--- config.mk ---
export PLATFORM = ihp-sg13g2
export DESIGN_NAME = lock_sequencer_flat
export DESIGN_NICKNAME = d
export VERILOG_FILES = /design/src/rtl/lock_sequencer_if.sv /design/src/rtl/lock_sequencer.sv /design/src/flat_wrapper.sv
export SDC_FILE = /design/constraint.sdc
export NUM_CORES = 1
export LEC_CHECK = 0
export BUFFER_PORTS_ARGS = -buffer_cell sg13g2_buf_4
export CORE_UTILIZATION = 45
export DETAILED_ROUTE_END_ITERATION = 8
export PLACE_DENSITY = 0.69
export SLEW_MARGIN = 20
export SYNTH_ARGS = -nofsm -noshare
export SYNTH_HDL_FRONTEND = slang
export SYNTH_SLANG_ARGS = --single-unit
--- constraint.sdc ---
create_clock -name clk5 -period 3.5 [get_ports clk5]
set_clock_uncertainty 0.2 [all_clocks]
set_input_delay 0 -clock clk5 [delete_from_list [all_inputs] [get_ports clk5]]
set_output_delay 0 -clock clk5 [all_outputs]
set_load 0.02 [all_outputs]
--- src/rtl/lock_sequencer_if.sv ---
// rtl/lock_sequencer_if.sv - keypad inputs and status outputs of the lock sequencer
interface lock_sequencer_if;
    logic [4:0] keycode;
    logic       newkey;
    logic [2:0] whichState;
    logic       open;
    logic       error;
    logic       lockout;

    modport master (
        output keycode,
        output newkey,
        input  whichState,
        input  open,
        input  error,
        input  lockout
    );

    modport slave (
        input  keycode,
        input  newkey,
        output whichState,
        output open,
        output error,
        output lockout
    );
endinterface

--- src/rtl/lock_sequencer.sv ---
// rtl/lock_sequencer.sv - four-digit combination entry, check, open window and lockout
module lock_sequencer #(
    parameter logic [3:0] CODE0          = 4'd1,
    parameter logic [3:0] CODE1          = 4'd2,
    parameter logic [3:0] CODE2          = 4'd9,
    parameter logic [3:0] CODE3          = 4'd6,
    parameter int         TIMEOUT        = 16,
    parameter int         OPEN_CYCLES    = 8,
    parameter int         MAX_FAILS      = 3,
    parameter int         LOCKOUT_CYCLES = 32
) (
    input  logic              clk5,
    input  logic              reset,
    lock_sequencer_if.slave   bus
);

    localparam int TW = $clog2(TIMEOUT) + 1;
    localparam int OW = $clog2(OPEN_CYCLES) + 1;
    localparam int FW = $clog2(MAX_FAILS) + 1;
    localparam int LW = $clog2(LOCKOUT_CYCLES) + 1;

    localparam logic [TW-1:0] KEY_LAST  = TW'(TIMEOUT - 1);
    localparam logic [OW-1:0] OPEN_LAST = OW'(OPEN_CYCLES - 1);
    localparam logic [LW-1:0] LOCK_LAST = LW'(LOCKOUT_CYCLES - 1);
    localparam logic [FW-1:0] FAIL_MAX  = FW'(MAX_FAILS);

    // Encoding doubles as the whichState status value.
    typedef enum logic [2:0] {
        S_IDLE   = 3'd0,
        S_ENTRY1 = 3'd1,
        S_ENTRY2 = 3'd2,
        S_ENTRY3 = 3'd3,
        S_CHECK  = 3'd4,
        S_OPEN   = 3'd5,
        S_FAIL   = 3'd6,
        S_LOCK   = 3'd7
    } state_t;

    state_t        state;
    state_t        next_state;
    logic          newkey_d;
    logic          key_event;
    logic [3:0]    code_digit;
    logic          digit_ok;
    logic          match;
    logic          match_next;
    logic [FW-1:0] fail_cnt;
    logic [FW-1:0] fail_next;
    logic [TW-1:0] key_tmr;
    logic [TW-1:0] key_tmr_next;
    logic [OW-1:0] open_tmr;
    logic [OW-1:0] open_tmr_next;
    logic [LW-1:0] lock_tmr;
    logic [LW-1:0] lock_tmr_next;
    logic          open_q;
    logic          error_q;
    logic          lockout_q;

    // A held key is one event: only the rising edge of newkey with a valid flag counts.
    assign key_event = bus.newkey & ~newkey_d & bus.keycode[4];

    // Expected digit for the position about to be filled.
    always_comb begin
        code_digit = CODE0;
        case (state)
            S_ENTRY1: code_digit = CODE1;
            S_ENTRY2: code_digit = CODE2;
            S_ENTRY3: code_digit = CODE3;
            default:  code_digit = CODE0;
        endcase
    end

    assign digit_ok = (bus.keycode[3:0] == code_digit);

    // Next-state, match accumulation, fail counting and timer updates.
    always_comb begin
        next_state    = state;
        match_next    = match;
        fail_next     = fail_cnt;
        key_tmr_next  = key_tmr;
        open_tmr_next = open_tmr;
        lock_tmr_next = lock_tmr;
        case (state)
            S_IDLE: begin
                if (key_event) begin
                    next_state   = S_ENTRY1;
                    match_next   = digit_ok;
                    key_tmr_next = '0;
                end
            end
            S_ENTRY1, S_ENTRY2, S_ENTRY3: begin
                // A key on the expiry edge wins over the timeout.
                if (key_event) begin
                    case (state)
                        S_ENTRY1: next_state = S_ENTRY2;
                        S_ENTRY2: next_state = S_ENTRY3;
                        default:  next_state = S_CHECK;
                    endcase
                    match_next   = match & digit_ok;
                    key_tmr_next = '0;
                end else if (key_tmr == KEY_LAST) begin
                    next_state   = S_IDLE;
                    match_next   = 1'b0;
                    key_tmr_next = '0;
                end else begin
                    key_tmr_next = key_tmr + TW'(1);
                end
            end
            S_CHECK: begin
                key_tmr_next = '0;
                if (match) begin
                    next_state    = S_OPEN;
                    fail_next     = '0;
                    open_tmr_next = '0;
                end else begin
                    next_state = S_FAIL;
                    if (fail_cnt != FAIL_MAX) begin
                        fail_next = fail_cnt + FW'(1);
                    end
                end
            end
            S_OPEN: begin
                if (open_tmr == OPEN_LAST) begin
                    next_state    = S_IDLE;
                    open_tmr_next = '0;
                end else begin
                    open_tmr_next = open_tmr + OW'(1);
                end
            end
            S_FAIL: begin
                if (fail_cnt == FAIL_MAX) begin
                    next_state    = S_LOCK;
                    lock_tmr_next = '0;
                end else begin
                    next_state = S_IDLE;
                end
            end
            S_LOCK: begin
                if (lock_tmr == LOCK_LAST) begin
                    next_state    = S_IDLE;
                    fail_next     = '0;
                    lock_tmr_next = '0;
                end else begin
                    lock_tmr_next = lock_tmr + LW'(1);
                end
            end
            default: begin
                next_state = S_IDLE;
            end
        endcase
    end

    // State, counters and the key-edge register.
    always_ff @(posedge clk5 or posedge reset) begin
        if (reset) begin
            state    <= S_IDLE;
            newkey_d <= 1'b0;
            match    <= 1'b0;
            fail_cnt <= '0;
            key_tmr  <= '0;
            open_tmr <= '0;
            lock_tmr <= '0;
        end else begin
            state    <= next_state;
            newkey_d <= bus.newkey;
            match    <= match_next;
            fail_cnt <= fail_next;
            key_tmr  <= key_tmr_next;
            open_tmr <= open_tmr_next;
            lock_tmr <= lock_tmr_next;
        end
    end

    // Output flags registered alongside the state so they change on the same edge.
    always_ff @(posedge clk5 or posedge reset) begin
        if (reset) begin
            open_q    <= 1'b0;
            error_q   <= 1'b0;
            lockout_q <= 1'b0;
        end else begin
            open_q    <= (next_state == S_OPEN);
            error_q   <= (next_state == S_FAIL);
            lockout_q <= (next_state == S_LOCK);
        end
    end

    assign bus.whichState = state;
    assign bus.open       = open_q;
    assign bus.error      = error_q;
    assign bus.lockout    = lockout_q;

endmodule

--- src/flat_wrapper.sv ---
// flat-port wrapper written by rule: the top's interface ports become plain ports
module lock_sequencer_flat 
#(
    parameter logic [3:0] CODE0          = 4'd1,
    parameter logic [3:0] CODE1          = 4'd2,
    parameter logic [3:0] CODE2          = 4'd9,
    parameter logic [3:0] CODE3          = 4'd6,
    parameter int         TIMEOUT        = 16,
    parameter int         OPEN_CYCLES    = 8,
    parameter int         MAX_FAILS      = 3,
    parameter int         LOCKOUT_CYCLES = 32
)
  (clk5, reset, bus_keycode, bus_newkey, bus_whichState, bus_open, bus_error, bus_lockout);
  lock_sequencer_if bus_i ();
  input  logic clk5;
  input  logic reset;
  input wire logic [$bits(bus_i.keycode)-1:0] bus_keycode;
  input wire logic [$bits(bus_i.newkey)-1:0] bus_newkey;
  output wire logic [$bits(bus_i.whichState)-1:0] bus_whichState;
  output wire logic [$bits(bus_i.open)-1:0] bus_open;
  output wire logic [$bits(bus_i.error)-1:0] bus_error;
  output wire logic [$bits(bus_i.lockout)-1:0] bus_lockout;
  assign bus_i.keycode = bus_keycode;
  assign bus_i.newkey = bus_newkey;
  assign bus_whichState = bus_i.whichState;
  assign bus_open = bus_i.open;
  assign bus_error = bus_i.error;
  assign bus_lockout = bus_i.lockout;
  lock_sequencer #(.CODE0(CODE0), .CODE1(CODE1), .CODE2(CODE2), .CODE3(CODE3), .TIMEOUT(TIMEOUT), .OPEN_CYCLES(OPEN_CYCLES), .MAX_FAILS(MAX_FAILS), .LOCKOUT_CYCLES(LOCKOUT_CYCLES)) u_core (.clk5(clk5), .reset(reset), .bus(bus_i));
endmodule
--- ihp-sg13g2_excerpts/config.mk ---
# From ihp-sg13g2/config.mk (excerpt)
# A value set with ?= is a default, which the design's own settings replace.
export DONT_USE_CELLS += \
sg13g2_lgcp_1 \
sg13g2_sighold \
sg13g2_slgcp_1 \
sg13g2_dfrbp_2
export CORE_MARGIN ?= 17.5
export PLACE_DENSITY ?= 0.65
export MIN_ROUTING_LAYER    ?= Metal2
export MAX_ROUTING_LAYER    ?= Metal5
--- ihp-sg13g2_excerpts/tech.lef ---
# From ihp-sg13g2/lef/sg13g2_tech.lef (excerpt)
LAYER Metal1
  TYPE ROUTING ;
  DIRECTION HORIZONTAL ;
  PITCH 0.42 ;
  WIDTH 0.16 ;
END Metal1
LAYER Metal2
  TYPE ROUTING ;
  DIRECTION VERTICAL ;
  PITCH 0.48 ;
  WIDTH 0.20 ;
END Metal2
LAYER Metal3
  TYPE ROUTING ;
  DIRECTION HORIZONTAL ;
  PITCH 0.42 ;
  WIDTH 0.20 ;
END Metal3
LAYER Metal4
  TYPE ROUTING ;
  DIRECTION VERTICAL ;
  PITCH 0.48 ;
  WIDTH 0.20 ;
END Metal4
LAYER Metal5
  TYPE ROUTING ;
  DIRECTION HORIZONTAL ;
  PITCH 0.42 ;
  WIDTH 0.20 ;
END Metal5
# From ihp-sg13g2/lef/sg13g2_stdcell.lef (excerpt)
SITE CoreSite
  CLASS CORE ;
  SIZE 0.48 BY 3.78 ;
END CoreSite
--- ihp-sg13g2_excerpts/setRC.tcl ---
# From ihp-sg13g2/setRC.tcl (excerpt)
# Resistance in kohm and capacitance in pF, per um of wire. Final timing uses extracted values instead.
set_layer_rc -layer Metal2 -resistance 2.53519E-03 -capacitance 1.69121E-04
set_layer_rc -layer Metal3 -resistance 1.54329E-03 -capacitance 1.82832E-04
set_layer_rc -layer Metal4 -resistance 6.31424E-04 -capacitance 1.66454E-04
set_layer_rc -layer Metal5 -resistance 6.84051E-04 -capacitance 8.57431E-05
set_wire_rc -signal -resistance 2.07259E-03 -capacitance 1.73072E-04
set_wire_rc -clock -resistance 2.48603E-03 -capacitance 1.44812E-04
--- ihp-sg13g2_excerpts/cells.lib ---
/* Excerpt of the cell library that the flow read, with its values unchanged. Cells: for some kinds
   of gate, the type with the most total area after synthesis (run 1). Some cells of the worst setup
   path after synthesis (run 1) are included. Some of that path's arcs have their delay table, in
   full. Everything else is left out. */
/* ihp-sg13g2/lib/sg13g2_stdcell_typ_1p20V_25C.lib */
library (sg13g2_stdcell_typ_1p20V_25C) {
  delay_model : table_lookup;
  capacitive_load_unit (1,pf);
  leakage_power_unit : "1pW";
  time_unit : "1ns";
  voltage_unit : "1V";
  input_threshold_pct_fall : 50;
  input_threshold_pct_rise : 50;
  nom_temperature : 25;
  nom_voltage : 1.2;
  output_threshold_pct_fall : 50;
  output_threshold_pct_rise : 50;
  slew_lower_threshold_pct_fall : 20;
  slew_lower_threshold_pct_rise : 20;
  slew_upper_threshold_pct_fall : 80;
  slew_upper_threshold_pct_rise : 80;
  operating_conditions (sg13g2_stdcell_typ_1p20V_25C) {
    process : 1;
    temperature : 25;
    voltage : 1.2;
  }
  lu_table_template (TIMING_DELAY_7x7ds1) {
    variable_1 : input_net_transition;
    variable_2 : total_output_net_capacitance;
  }
  cell (sg13g2_a21oi_1) {
    area : 9.072;
    cell_leakage_power : 114.477;
    pin (Y) {
      direction : "output";
      function : "!((A1*A2)+B1)";
      max_capacitance : 0.3;
    }
    pin (A1) {
      direction : "input";
      capacitance : 0.00301392;
    }
    pin (A2) {
      direction : "input";
      capacitance : 0.00304949;
    }
    pin (B1) {
      direction : "input";
      capacitance : 0.00287829;
    }
  }
  cell (sg13g2_dfrbpq_1) {
    area : 48.9888;
    cell_leakage_power : 510.516;
    pin (Q) {
      direction : "output";
      function : "IQ";
      max_capacitance : 0.3;
      timing () {
        related_pin : "CLK";
        timing_sense : non_unate;
        timing_type : rising_edge;
        cell_rise (TIMING_DELAY_7x7ds1) {
          index_1 ("0.0186, 0.0966, 0.174, 0.3294, 0.6408, 1.263, 2.5074");
          index_2 ("0.001, 0.0234, 0.039, 0.0648, 0.108, 0.18, 0.3");
          values ( \
            "0.156312, 0.221556, 0.264872, 0.336742, 0.456284, 0.655461, 0.98727", \
            "0.193883, 0.259702, 0.303134, 0.374646, 0.494267, 0.693571, 1.02603", \
            "0.219552, 0.28525, 0.328671, 0.400172, 0.519756, 0.718981, 1.05283", \
            "0.258003, 0.323679, 0.367198, 0.438686, 0.558207, 0.75734, 1.0894", \
            "0.313349, 0.378983, 0.422406, 0.494019, 0.613563, 0.812697, 1.14462", \
            "0.389671, 0.455303, 0.498808, 0.570266, 0.689911, 0.889149, 1.22102", \
            "0.492522, 0.55849, 0.601935, 0.673454, 0.793027, 0.992345, 1.32417" \
          );
        }
      }
    }
    pin (CLK) {
      direction : "input";
      capacitance : 0.00276968;
    }
    pin (D) {
      direction : "input";
      capacitance : 0.00141962;
    }
    pin (RESET_B) {
      direction : "input";
      capacitance : 0.00508666;
    }
    ff (IQ,IQN) {
      clear : "RESET_B'";
      clocked_on : "CLK";
      next_state : "D";
    }
  }
  cell (sg13g2_nand4_1) {
    area : 10.8864;
    pin (Y) {
      direction : "output";
      function : "!(A*B*C*D)";
      max_capacitance : 0.3;
      timing () {
        related_pin : "D";
        timing_sense : negative_unate;
        timing_type : combinational;
        cell_fall (TIMING_DELAY_7x7ds1) {
          index_1 ("0.0186, 0.0966, 0.174, 0.3294, 0.6408, 1.263, 2.5074");
          index_2 ("0.001, 0.0234, 0.039, 0.0648, 0.108, 0.18, 0.3");
          values ( \
            "0.0829563, 0.26089, 0.383439, 0.585524, 0.924268, 1.4886, 2.429", \
            "0.108794, 0.289985, 0.412895, 0.615797, 0.954387, 1.51909, 2.45905", \
            "0.1265, 0.313436, 0.436884, 0.639755, 0.978807, 1.54337, 2.48389", \
            "0.15249, 0.354015, 0.480567, 0.684932, 1.02435, 1.58912, 2.53059", \
            "0.187634, 0.422377, 0.557601, 0.77073, 1.11463, 1.68012, 2.62139", \
            "0.228723, 0.531543, 0.685669, 0.918641, 1.28188, 1.86062, 2.80524", \
            "0.284925, 0.693449, 0.885356, 1.15815, 1.56272, 2.18255, 3.1595" \
          );
        }
      }
    }
    pin (A) {
      direction : "input";
      capacitance : 0.00287103;
    }
    pin (B) {
      direction : "input";
      capacitance : 0.00301034;
    }
    pin (C) {
      direction : "input";
      capacitance : 0.00302907;
    }
    pin (D) {
      direction : "input";
      capacitance : 0.00299934;
    }
  }
  cell (sg13g2_o21ai_1) {
    area : 9.072;
    cell_leakage_power : 126.64;
    pin (Y) {
      direction : "output";
      function : "!((A1+A2)*B1)";
      max_capacitance : 0.3;
    }
    pin (A1) {
      direction : "input";
      capacitance : 0.00337155;
    }
    pin (A2) {
      direction : "input";
      capacitance : 0.0033406;
    }
    pin (B1) {
      direction : "input";
      capacitance : 0.00320963;
    }
  }
}
Use of the excerpt's cells after synthesis (run 1)
{"cell_type": "dfrbpq_1", "n": 26, "area_um2": 1273.7}
{"cell_type": "o21ai_1", "n": 20, "area_um2": 181.4}
{"cell_type": "a21oi_1", "n": 14, "area_um2": 127.0}
{"cell_type": "nand4_1", "n": 4, "area_um2": 43.5}
{"cell_type": "other types (23)", "n": 103, "area_um2": 997.6}
{"cell_type": "total", "n": 167, "area_um2": 2623.3}

Worst setup path after synthesis (run 1), arc by arc
No wires, ideal clock.
{"block": "synth_launch", "kind": "register to register", "launch_clk_at_ns": 0.0000}
{"cell_type": "dfrbpq_1", "pins": "CLK to Q", "edge_in_out": "rise to rise", "in_slew_ns": 0.0000, "fanout": 4, "load_cap_pF": 0.0341, "cell_delay_ns": 0.2421}
{"cell_type": "buf_8", "pins": "A to X", "edge_in_out": "rise to rise", "in_slew_ns": 0.1459, "fanout": 10, "load_cap_pF": 0.0284, "cell_delay_ns": 0.1204}
{"cell_type": "nor2b_1", "pins": "B_N to Y", "edge_in_out": "rise to rise", "in_slew_ns": 0.0334, "fanout": 1, "load_cap_pF": 0.0031, "cell_delay_ns": 0.0907}
{"cell_type": "nand4_1", "pins": "D to Y", "edge_in_out": "rise to fall", "in_slew_ns": 0.0457, "fanout": 5, "load_cap_pF": 0.0132, "cell_delay_ns": 0.1898}
{"cell_type": "and2_1", "pins": "B to X", "edge_in_out": "fall to fall", "in_slew_ns": 0.1828, "fanout": 3, "load_cap_pF": 0.0094, "cell_delay_ns": 0.1450}
{"cell_type": "o21ai_1", "pins": "A1 to Y", "edge_in_out": "fall to rise", "in_slew_ns": 0.0438, "fanout": 1, "load_cap_pF": 0.0033, "cell_delay_ns": 0.0923}
{"cell_type": "o21ai_1", "pins": "B1 to Y", "edge_in_out": "rise to fall", "in_slew_ns": 0.0719, "fanout": 1, "load_cap_pF": 0.0014, "cell_delay_ns": 0.0468}
{"block": "synth_path_end", "arrival_ns": 0.9272, "t_required_ns": 3.1774, "path_slack_ns": 2.2502}

==> flow_summary.ini, run 1 <==
[floorplan]
die_w_um = 111.4
die_h_um = 111.4
taps = 0
ios = 14
core_mm2 = 0.005447
initial_core_util_pct = 48.17
die-area_mm2 = 0.01240
rows = 19

[run]
drv_cap = 0

[grt]
grt_pass1_vias = 1289
grt_antenna_before_repair = 0
grt_pass1_wl_mm = 7.351
grt_overflow = 0
track_usage_pct = 5.321
grt_max_degree = 9

[timing]
finalSetupViolations = 0
final_max_slew_viol_count = 0
setup_ws_ns = 1.158
hold_viol = 0
worst_pin_slew_ns = 0.2598
drv_fanout = 0
rsz0062_at_grt = no
max_freq_ghz = 0.4270
fin_crit_sh_pct = 66.91
period_needed_ns = 2.342
tns_ns = 0
relSlewSlack_pct = 89.64

[route]
via_per_inst = 6.269
wl_metal2_mm = 2.336
dr_wl_metal4_um = 134
post_drt_wl_per_cell_um = 21.97
dr_wl_metal3_mm = 1.857
routed-via-count = 1235
drtPass1Iterations = 4
drtAntennaViolNets = 0
drc = 0
wl_mm = 4.328
first_iter_violations = 161

[final_layout]
area_growth_pct = 12.86
final_util_pct = 54.36
antenna_cells = 0
final_layout_size_suffix_gt1_share_pct = 10.66
fin_nets = 205
fin_cells = 197
final_area_mm2 = 0.002961

[clocking]
ctsHoldBuffers = 7
cts.repair.resized = 0
cts_tree = done
numCtsBuffers = 5
cts_sinks = 26
cts_setup_buffers = 0
htree_levels = 2
clock_path_buffers = 2
path_clk_slew_ns = 0.05
cts-root-buf = buf_4
clkLatencyLatePin_ns = 0.20

[pwr]
p_leak_nw = 168.7
ir_worst_vdd_mv = 2.165
powerDensity_mw_per_mm2 = 326.7

[setup_path]
reg2reg_slack_ns = 1.16
critPathKind = reg2reg
reg2reg_to = u_core.match
arrival_ns = 2.23
r2r_start = u_core.bus.whichState[2]
crit_required_ns = 3.39
rr_worst_depth = 8
critPathLaunch = u_core.bus.whichState[2]
critPathMaxFanout = 8
startpoint_type = flip-flop
worst_setup_path_end_kind = flip-flop

[placement]
place_inst = 183
placed_cell_area_mm2 = 0.002763
dp_slack_ns = 2.105
gp_congestion = 0.4771
io_buffers = 13
hpwl_mm = 3.235

[synthesis]
synthCells = 167
ys_ff_latch = 26
syn_area_mm2 = 0.002624
ys_types = 27
avgSynthCellArea_um2 = 15.71
yosysSeqAreaShare_pct = 48.55
yosys_most_used_dff = dfrbpq_1
ys_warn_count = 1
synth_nets = 175

[min_path]
hold_depth = 2
hold_path.class = in2reg
holdPathEnd = u_core.newkey_d
min-delay-start = bus_newkey

[outcome]
status = finished, final reports clean
synth_stat cells, drive strengths merged (4+ instances only):
| cell | number | area share (%) |
|---|---|---|
| nor2 | 16 | 4.6 |
| inv | 8 | 1.7 |
| dfrbpq | 26 | 49 |
| and2 | 5 | 1.7 |
| nor2b | 12 | 4.3 |
| nand4 | 4 | 1.7 |
| o21ai | 20 | 6.9 |
| a22oi | 9 | 3.7 |
| a21oi | 14 | 4.8 |
| nand3b | 4 | 1.9 |
| buf | 6 | 4.4 |
| nand3 | 11 | 3.8 |
| nand2 | 14 | 3.9 |
critical path, cell delays in order (launching register included):
cell	delay, ns
dfrbpq_1	0.24
buf_1	0.16
inv_1	0.15
nand4_1	0.13
dlygate4sd3_1	0.43
a22oi_1	0.08
dlygate4sd3_1	0.39
mux2_1	0.09
dlygate4sd3_1	0.36
how the worst max path moves through the flow:
stage,endpoint,cells after the start
2_1_floorplan,u_core.lock_tmr[4],6
3_3_place_gp,u_core.match,7
3_5_place_dp,u_core.match,7
4_1_cts,u_core.match,8
5_1_grt,u_core.match,8
6_report,u_core.match,8
cells by family (layout without fill, tap and decap cells):
logic type	after synthesis	count (layout)	synth area share, %
and+or+nand+nor	80	80	27.74
AOI/OAI and AO/OA	45	45	16.45
DFF	26	26	48.55
buffers and inverters	14	44	6.017
xor gates and xnor gates	1	1	0.5533
muxes	1	1	0.6917
state kept, by name (all words and copies together) (netlist names):
name	flops
u_core.bus.error	1
u_core.bus.whichState	3
u_core.bus.lockout	1
u_core.open_tmr	4
u_core.newkey_d	1
u_core.bus.open	1
u_core.key_tmr	5
u_core.match	1
u_core.fail_cnt	3
u_core.lock_tmr	6
report_power, final:
group          switching, mW  internal (mW)
Sequential            0.0584          0.509
Combinational          0.159          0.123
Clock                 0.0634         0.0545
Total                  0.280          0.687
cell usage in the layout (no fill, tap or decap), types with 7 or more instances in the layout:
cell and instances:
a22oi_1 9, o21ai_1 20, dlygate4sd3_1 7, inv_1 10, nor2b_1 11, a21oi_1 14, dfrbpq_1 26, buf_4 18
buf_1 9, nor2_1 15, nand2_1 14, nand3_1 11
final cells by class:
type / count / area, µm²
multi-input combinational: 127 / 1192
inverter: 8 / 43.55
clock inverter: 2 / 10.89
timing repair buffer: 29 / 368.3
fill: 313 / 2486
clock buffer: 5 / 72.58
sequential: 26 / 1274
through the flow:
stage          hold WS, ns  power, mW
5_1_grt            0.06448      1.026
3_3_place_gp      -0.09992     0.8332
6_report           0.07671     0.9673
3_5_place_dp       -0.1002     0.8426
4_1_cts            0.07067     0.9666
2_1_floorplan      -0.1678     0.7957
per-layer routing:
layer	vias to the layer above	share of wire, %	track usage [%]
Metal4	0	3.1	0
Metal3	30	43	8.270
Metal1	663	-	-
Metal5	-	0	0
Metal2	542	54	13.69
Power figures use the tool's default switching activity.
==> run 2, diff against run 1 <==
Settings changed: PLACE_DENSITY 0.69 to 0.72.
Clock period 3.5 ns to 2.01 ns, I/O delays scaled along.
==> run 2 against run 1 <==
Clock-buffer cell count unchanged. Sequential share of layout area up 0.079 points. Die area unchanged. Cell count is the same. Routed wire length rose by 2.6%. Power up 75%. Cell area decreased by 0.18%. Register-to-register slack worse by 1.0 ns. Combinational power grew 77%. Clock power rose by 73%. Utilization decreased by 0.10 points. First-iteration DRC count decreased by 22%. Highest routed layer unchanged.
==> flow_summary.ini, run 2 (same netlist as run 1, synthesis figures left out) <==
[setup_path]
cpPeakStageDelay_ns = 0.41
slowest_stage = dlygate4sd3_1
r2r_start = u_core.bus.whichState[2]
path_common_cell = dlygate4sd3_1
startpoint_type = flip-flop
arrival_ns = 1.74
reg2reg_to = u_core.match
worst_setup_path_end_kind = flip-flop
critPathMaxFanout = 8
crit_required_ns = 1.90
reg2reg_slack_ns = 0.15
rr_worst_depth = 7
critPathKind = reg2reg
path_cells = buf_2 -> inv_2 -> nand4_1 -> dlygate4sd3_1 -> a22oi_1 -> dlygate4sd3_1 -> mux2_1

[final_layout]
antenna_cells = 0
area_growth_pct = 12.66
final_layout_size_suffix_gt1_share_pct = 11.68
layout_commonest_cell = dfrbpq_1
regMostFlops = u_core.lock_tmr
fin_cells = 197
top_regs = u_core.lock_tmr (6), u_core.key_tmr (5), u_core.open_tmr (4)
fin_nets = 205
largest_reg_flops = 6
most-common-layout-cells = 26 x dfrbpq_1, 20 x o21ai_1, 18 x buf_4

[timing]
period_needed_ns = 1.857
relSlewSlack_pct = 89.07
final_max_slew_viol_count = 0
drv_fanout = 0
fin_crit_sh_pct = 92.40
max_freq_ghz = 0.5384
tns_ns = 0
rsz0062_at_grt = no
finalSetupViolations = 0
worst_pin_slew_ns = 0.2741
hold_viol = 0

[grt]
grt_use_metal4_pct = 0
grt_max_degree = 9
grt_pass1_wl_mm = 7.538
track_usage_pct = 5.422
metal3_usage_pct = 8.241
busiest_layer = Metal2
grt_pass1_vias = 1280
grt_antenna_before_repair = 0
grt_util_metal2_pct = 14.20
grt_overflow = 0

[floorplan]
rows = 19
core_mm2 = 0.005447
ios = 14
taps = 0
die_w_um = 111.4
die_h_um = 111.4
initial_core_util_pct = 48.17
die-area_mm2 = 0.01240

[placement]
gp_congestion = 0.4644
hpwl_mm = 3.354
place_inst = 184
io_buffers = 13

[pwr]
p_leak_nw = 171.3
power_mw = 1.694
powerDensity_mw_per_mm2 = 573.0
ir_worst_vdd_mv = 9.015

[route]
drtAntennaViolNets = 0
drtPass1Iterations = 4
drc = 0
routed-via-count = 1288
post_drt_wl_per_cell_um = 22.54
first_iter_violations = 125
wl_mm = 4.441
via_per_inst = 6.538

[clocking]
path_clk_slew_ns = 0.05
clock_path_buffers = 2
cts-root-buf = buf_4
numCtsBuffers = 5
cts_tree = done
cts_sinks = 26
htree_levels = 2
clkLatencyLatePin_ns = 0.20

[run]
drv_cap = 0

[min_path]
min-delay-start = bus_newkey
hold_path.class = in2reg
holdPathEnd = u_core.newkey_d
hold_depth = 2

[outcome]
status = finished, final reports clean
[run 2: cell count changes in the layout (fill, tap and decap cells not counted)]
cell / change
buf_2: +1
dlygate4sd3_1: -1
inv_2: +1
inv_1: -1
[run 2: worst max-delay path by stage]
stage	start	end	slack [ns]	depth (start not counted)
after floorplan	u_core.bus.whichState[1]	u_core.lock_tmr[4]	0.76	6
after global placement	u_core.bus.whichState[1]	u_core.match	0.65	7
after detailed placement	u_core.bus.whichState[1]	u_core.match	0.61	7
after CTS	u_core.bus.whichState[2]	u_core.match	0.06	7
after global routing	u_core.bus.whichState[2]	u_core.match	0.03	7
final	u_core.bus.whichState[2]	u_core.match	0.15	7
[run 2: where the power goes]
group / total, mW / switching (mW) / internal [mW]
Clock: 0.204 / 0.109 / 0.0950
Sequential: 0.991 / 0.104 / 0.887
Combinational: 0.498 / 0.284 / 0.214
[run 2: timing repair]
item | 4_1_cts | 5_1_grt
hold endpoints to repair | 8 | 0
endpoints found under the setup margin | 0 | 1
setup buffers | 0 | 0
resized for setup | 0 | 2
hold buffers | 6 | 0
[run 2: metrics by stage]
step | worst slack (ns) | util, % | hold WS [ns] | area (µm²)
after global placement | 0.6468 | 50.87 | -0.1009 | 2771
final | 0.1527 | 54.26 | 0.07346 | 2956
after detailed placement | 0.6096 | 50.87 | -0.09842 | 2771
after floorplan | 0.7602 | - | -0.1678 | 2624
after global routing | 0.02781 | 54.26 | 0.07077 | 2956
after CTS | 0.05782 | 54.20 | 0.06392 | 2952
[run 2: cell type report]
class,instances,area (µm²)
flip-flops and latches,26,1274
clock buffers,5,72.58
repair buffers,29,361.1
multi-input cells,127,1192
inverters,8,45.36
clock inverters,2,10.89
fillers,309,2491
[run 2: critical path, delay by kind of cell, from the launching register on]
| kind | cells | cell delay [ns] |
|---|---|---|
| multiplexers | 1 | 0.09 |
| flip-flops | 1 | 0.24 |
| AO/OA/AOI/OAI | 1 | 0.08 |
| AND/OR/NAND/NOR | 1 | 0.11 |
| buffers and inverters | 4 | 1.03 |
[run 2: per-layer routing]
metal | vias up | wire length, µm
Metal3 | 52 | 1905
Metal5 | - | 0
Metal1 | 664 | -
Metal4 | 0 | 217
Metal2 | 572 | 2317
==> run 3, diff against run 2 <==
Settings changed: RECOVER_POWER from default to 25.
==> run 3 against run 2 <==
Critical path depth unchanged. Non-clock buffer count unchanged. Flip-flop and latch count unchanged. Via count is 0.39% higher. Routed wire length grew 0.23%. Critical endpoint unchanged. Largest power group unchanged.
==> flow_summary.ini, run 3 (same netlist as run 1, synthesis figures left out) <==
[route]
wl_metal2_mm = 2.332
drtPass1Iterations = 4
drc = 0
via_per_inst = 6.563
first_iter_violations = 112
wl_mm = 4.451
drtAntennaViolNets = 0
post_drt_wl_per_cell_um = 22.59
routed-via-count = 1293
dr_wl_metal4_um = 212
dr_wl_metal3_mm = 1.906

[placement]
placed_cell_area_mm2 = 0.002771
hpwl_mm = 3.354
io_buffers = 13
gp_congestion = 0.4644
dp_slack_ns = 0.6096
place_inst = 184

[grt]
grt_overflow = 0
busiest_layer = Metal2
metal3_usage_pct = 8.241
grt_pass1_vias = 1280
grt_util_metal2_pct = 14.20
grt_pass1_wl_mm = 7.538
grt_use_metal4_pct = 0
grt_max_degree = 9
grt_antenna_before_repair = 0
track_usage_pct = 5.422

[setup_path]
critPathTopFamily = buffers and inverters
critPathMaxFanout = 8
cpPeakStageDelay_ns = 0.41
rr_worst_depth = 7
path_common_cell = dlygate4sd3_1
startpoint_type = flip-flop
critPathKind = reg2reg
arrival_ns = 1.74
slowest_stage = dlygate4sd3_1
r2r_start = u_core.bus.whichState[2]
reg2reg_slack_ns = 0.16
critPathBufInv = 4
path_cells = buf_2 -> inv_2 -> nand4_1 -> dlygate4sd3_1 -> a22oi_1 -> dlygate4sd3_1 -> mux2_1
reg2reg_to = u_core.match
crit_required_ns = 1.90
worst_setup_path_end_kind = flip-flop

[final_layout]
final_layout_size_suffix_gt1_share_pct = 8.122
layout_commonest_cell = dfrbpq_1
most-common-layout-cells = 26 x dfrbpq_1, 20 x o21ai_1, 15 x nor2_1
antenna_cells = 0
largest_reg_flops = 6
fin_nets = 205
regMostFlops = u_core.lock_tmr
fin_cells = 197
area_growth_pct = 11.27
final_util_pct = 53.60
final_area_mm2 = 0.002919
top_regs = u_core.lock_tmr (6), u_core.key_tmr (5), u_core.open_tmr (4)

[min_path]
min-delay-start = u_core.lock_tmr[5]
hold_depth = 1
holdPathEnd = u_core.lock_tmr[5]
hold_path.class = reg2reg

[timing]
max_freq_ghz = 0.5396
fin_crit_sh_pct = 92.20
setup_ws_ns = 0.1568
worst_pin_slew_ns = 0.2687
relSlewSlack_pct = 89.28
tns_ns = 0
drv_fanout = 0
fin_hold_ws_ns = 0.08418
finalSetupViolations = 0
hold_viol = 0
rsz0062_at_grt = no
period_needed_ns = 1.853
final_max_slew_viol_count = 0

[clocking]
cts_sinks = 26
clock_path_buffers = 2
clkLatencyLatePin_ns = 0.20
cts_tree = done
cts-root-buf = buf_4
numCtsBuffers = 5
htree_levels = 2
path_clk_slew_ns = 0.05

[pwr]
p_leak_nw = 171.7
powerDensity_mw_per_mm2 = 573.9
ir_worst_vdd_mv = 9.030
power_mw = 1.675

[floorplan]
ios = 14
core_mm2 = 0.005447
die-area_mm2 = 0.01240
taps = 0
initial_core_util_pct = 48.17
die_h_um = 111.4
die_w_um = 111.4
rows = 19

[outcome]
status = finished, final reports clean

[run]
drv_cap = 0
==> run 3: how the worst max path moves through the flow <==
| stage | slack (ns) | from | endpoint | depth (start not counted) |
|---|---|---|---|---|
| final | 0.16 | u_core.bus.whichState[2] | u_core.match | 7 |
| after global routing | 0.03 | u_core.bus.whichState[2] | u_core.match | 7 |
| after CTS | 0.06 | u_core.bus.whichState[2] | u_core.match | 7 |
| after detailed placement | 0.61 | u_core.bus.whichState[1] | u_core.match | 7 |
| after global placement | 0.65 | u_core.bus.whichState[1] | u_core.match | 7 |
| after floorplan | 0.76 | u_core.bus.whichState[1] | u_core.lock_tmr[4] | 6 |
==> run 3: power breakdown <==
part           total [mW]  internal (mW)  switching, mW
combinational       0.482          0.198          0.284
sequential          0.990          0.887          0.103
clock               0.204         0.0949          0.109
total                1.68           1.18          0.496
==> run 3: per-layer routing <==
layer / part of all wire (%) / up-vias
Metal1: - / 664
Metal4: 4.8 / 0
Metal2: 52 / 580
Metal5: 0 / -
Metal3: 43 / 49
==> run 3: area by class of cell <==
class | instances | area [µm²]
Clock buffer | 5 | 72.58
Clock inverter | 2 | 10.89
Fill cell | 313 | 2527
Inverter | 8 | 45.36
Multi-Input combinational cell | 127 | 1192
Sequential cell | 26 | 1274
Timing Repair Buffer | 29 | 324.8
==> run 3: timing repair <==
item | 4_1_cts | 5_1_grt
endpoints found under the hold margin | 8 | 0
resized for setup | 0 | 2
setup endpoints to repair | 0 | 1
setup buffers | 0 | 0
hold buffers | 6 | 0
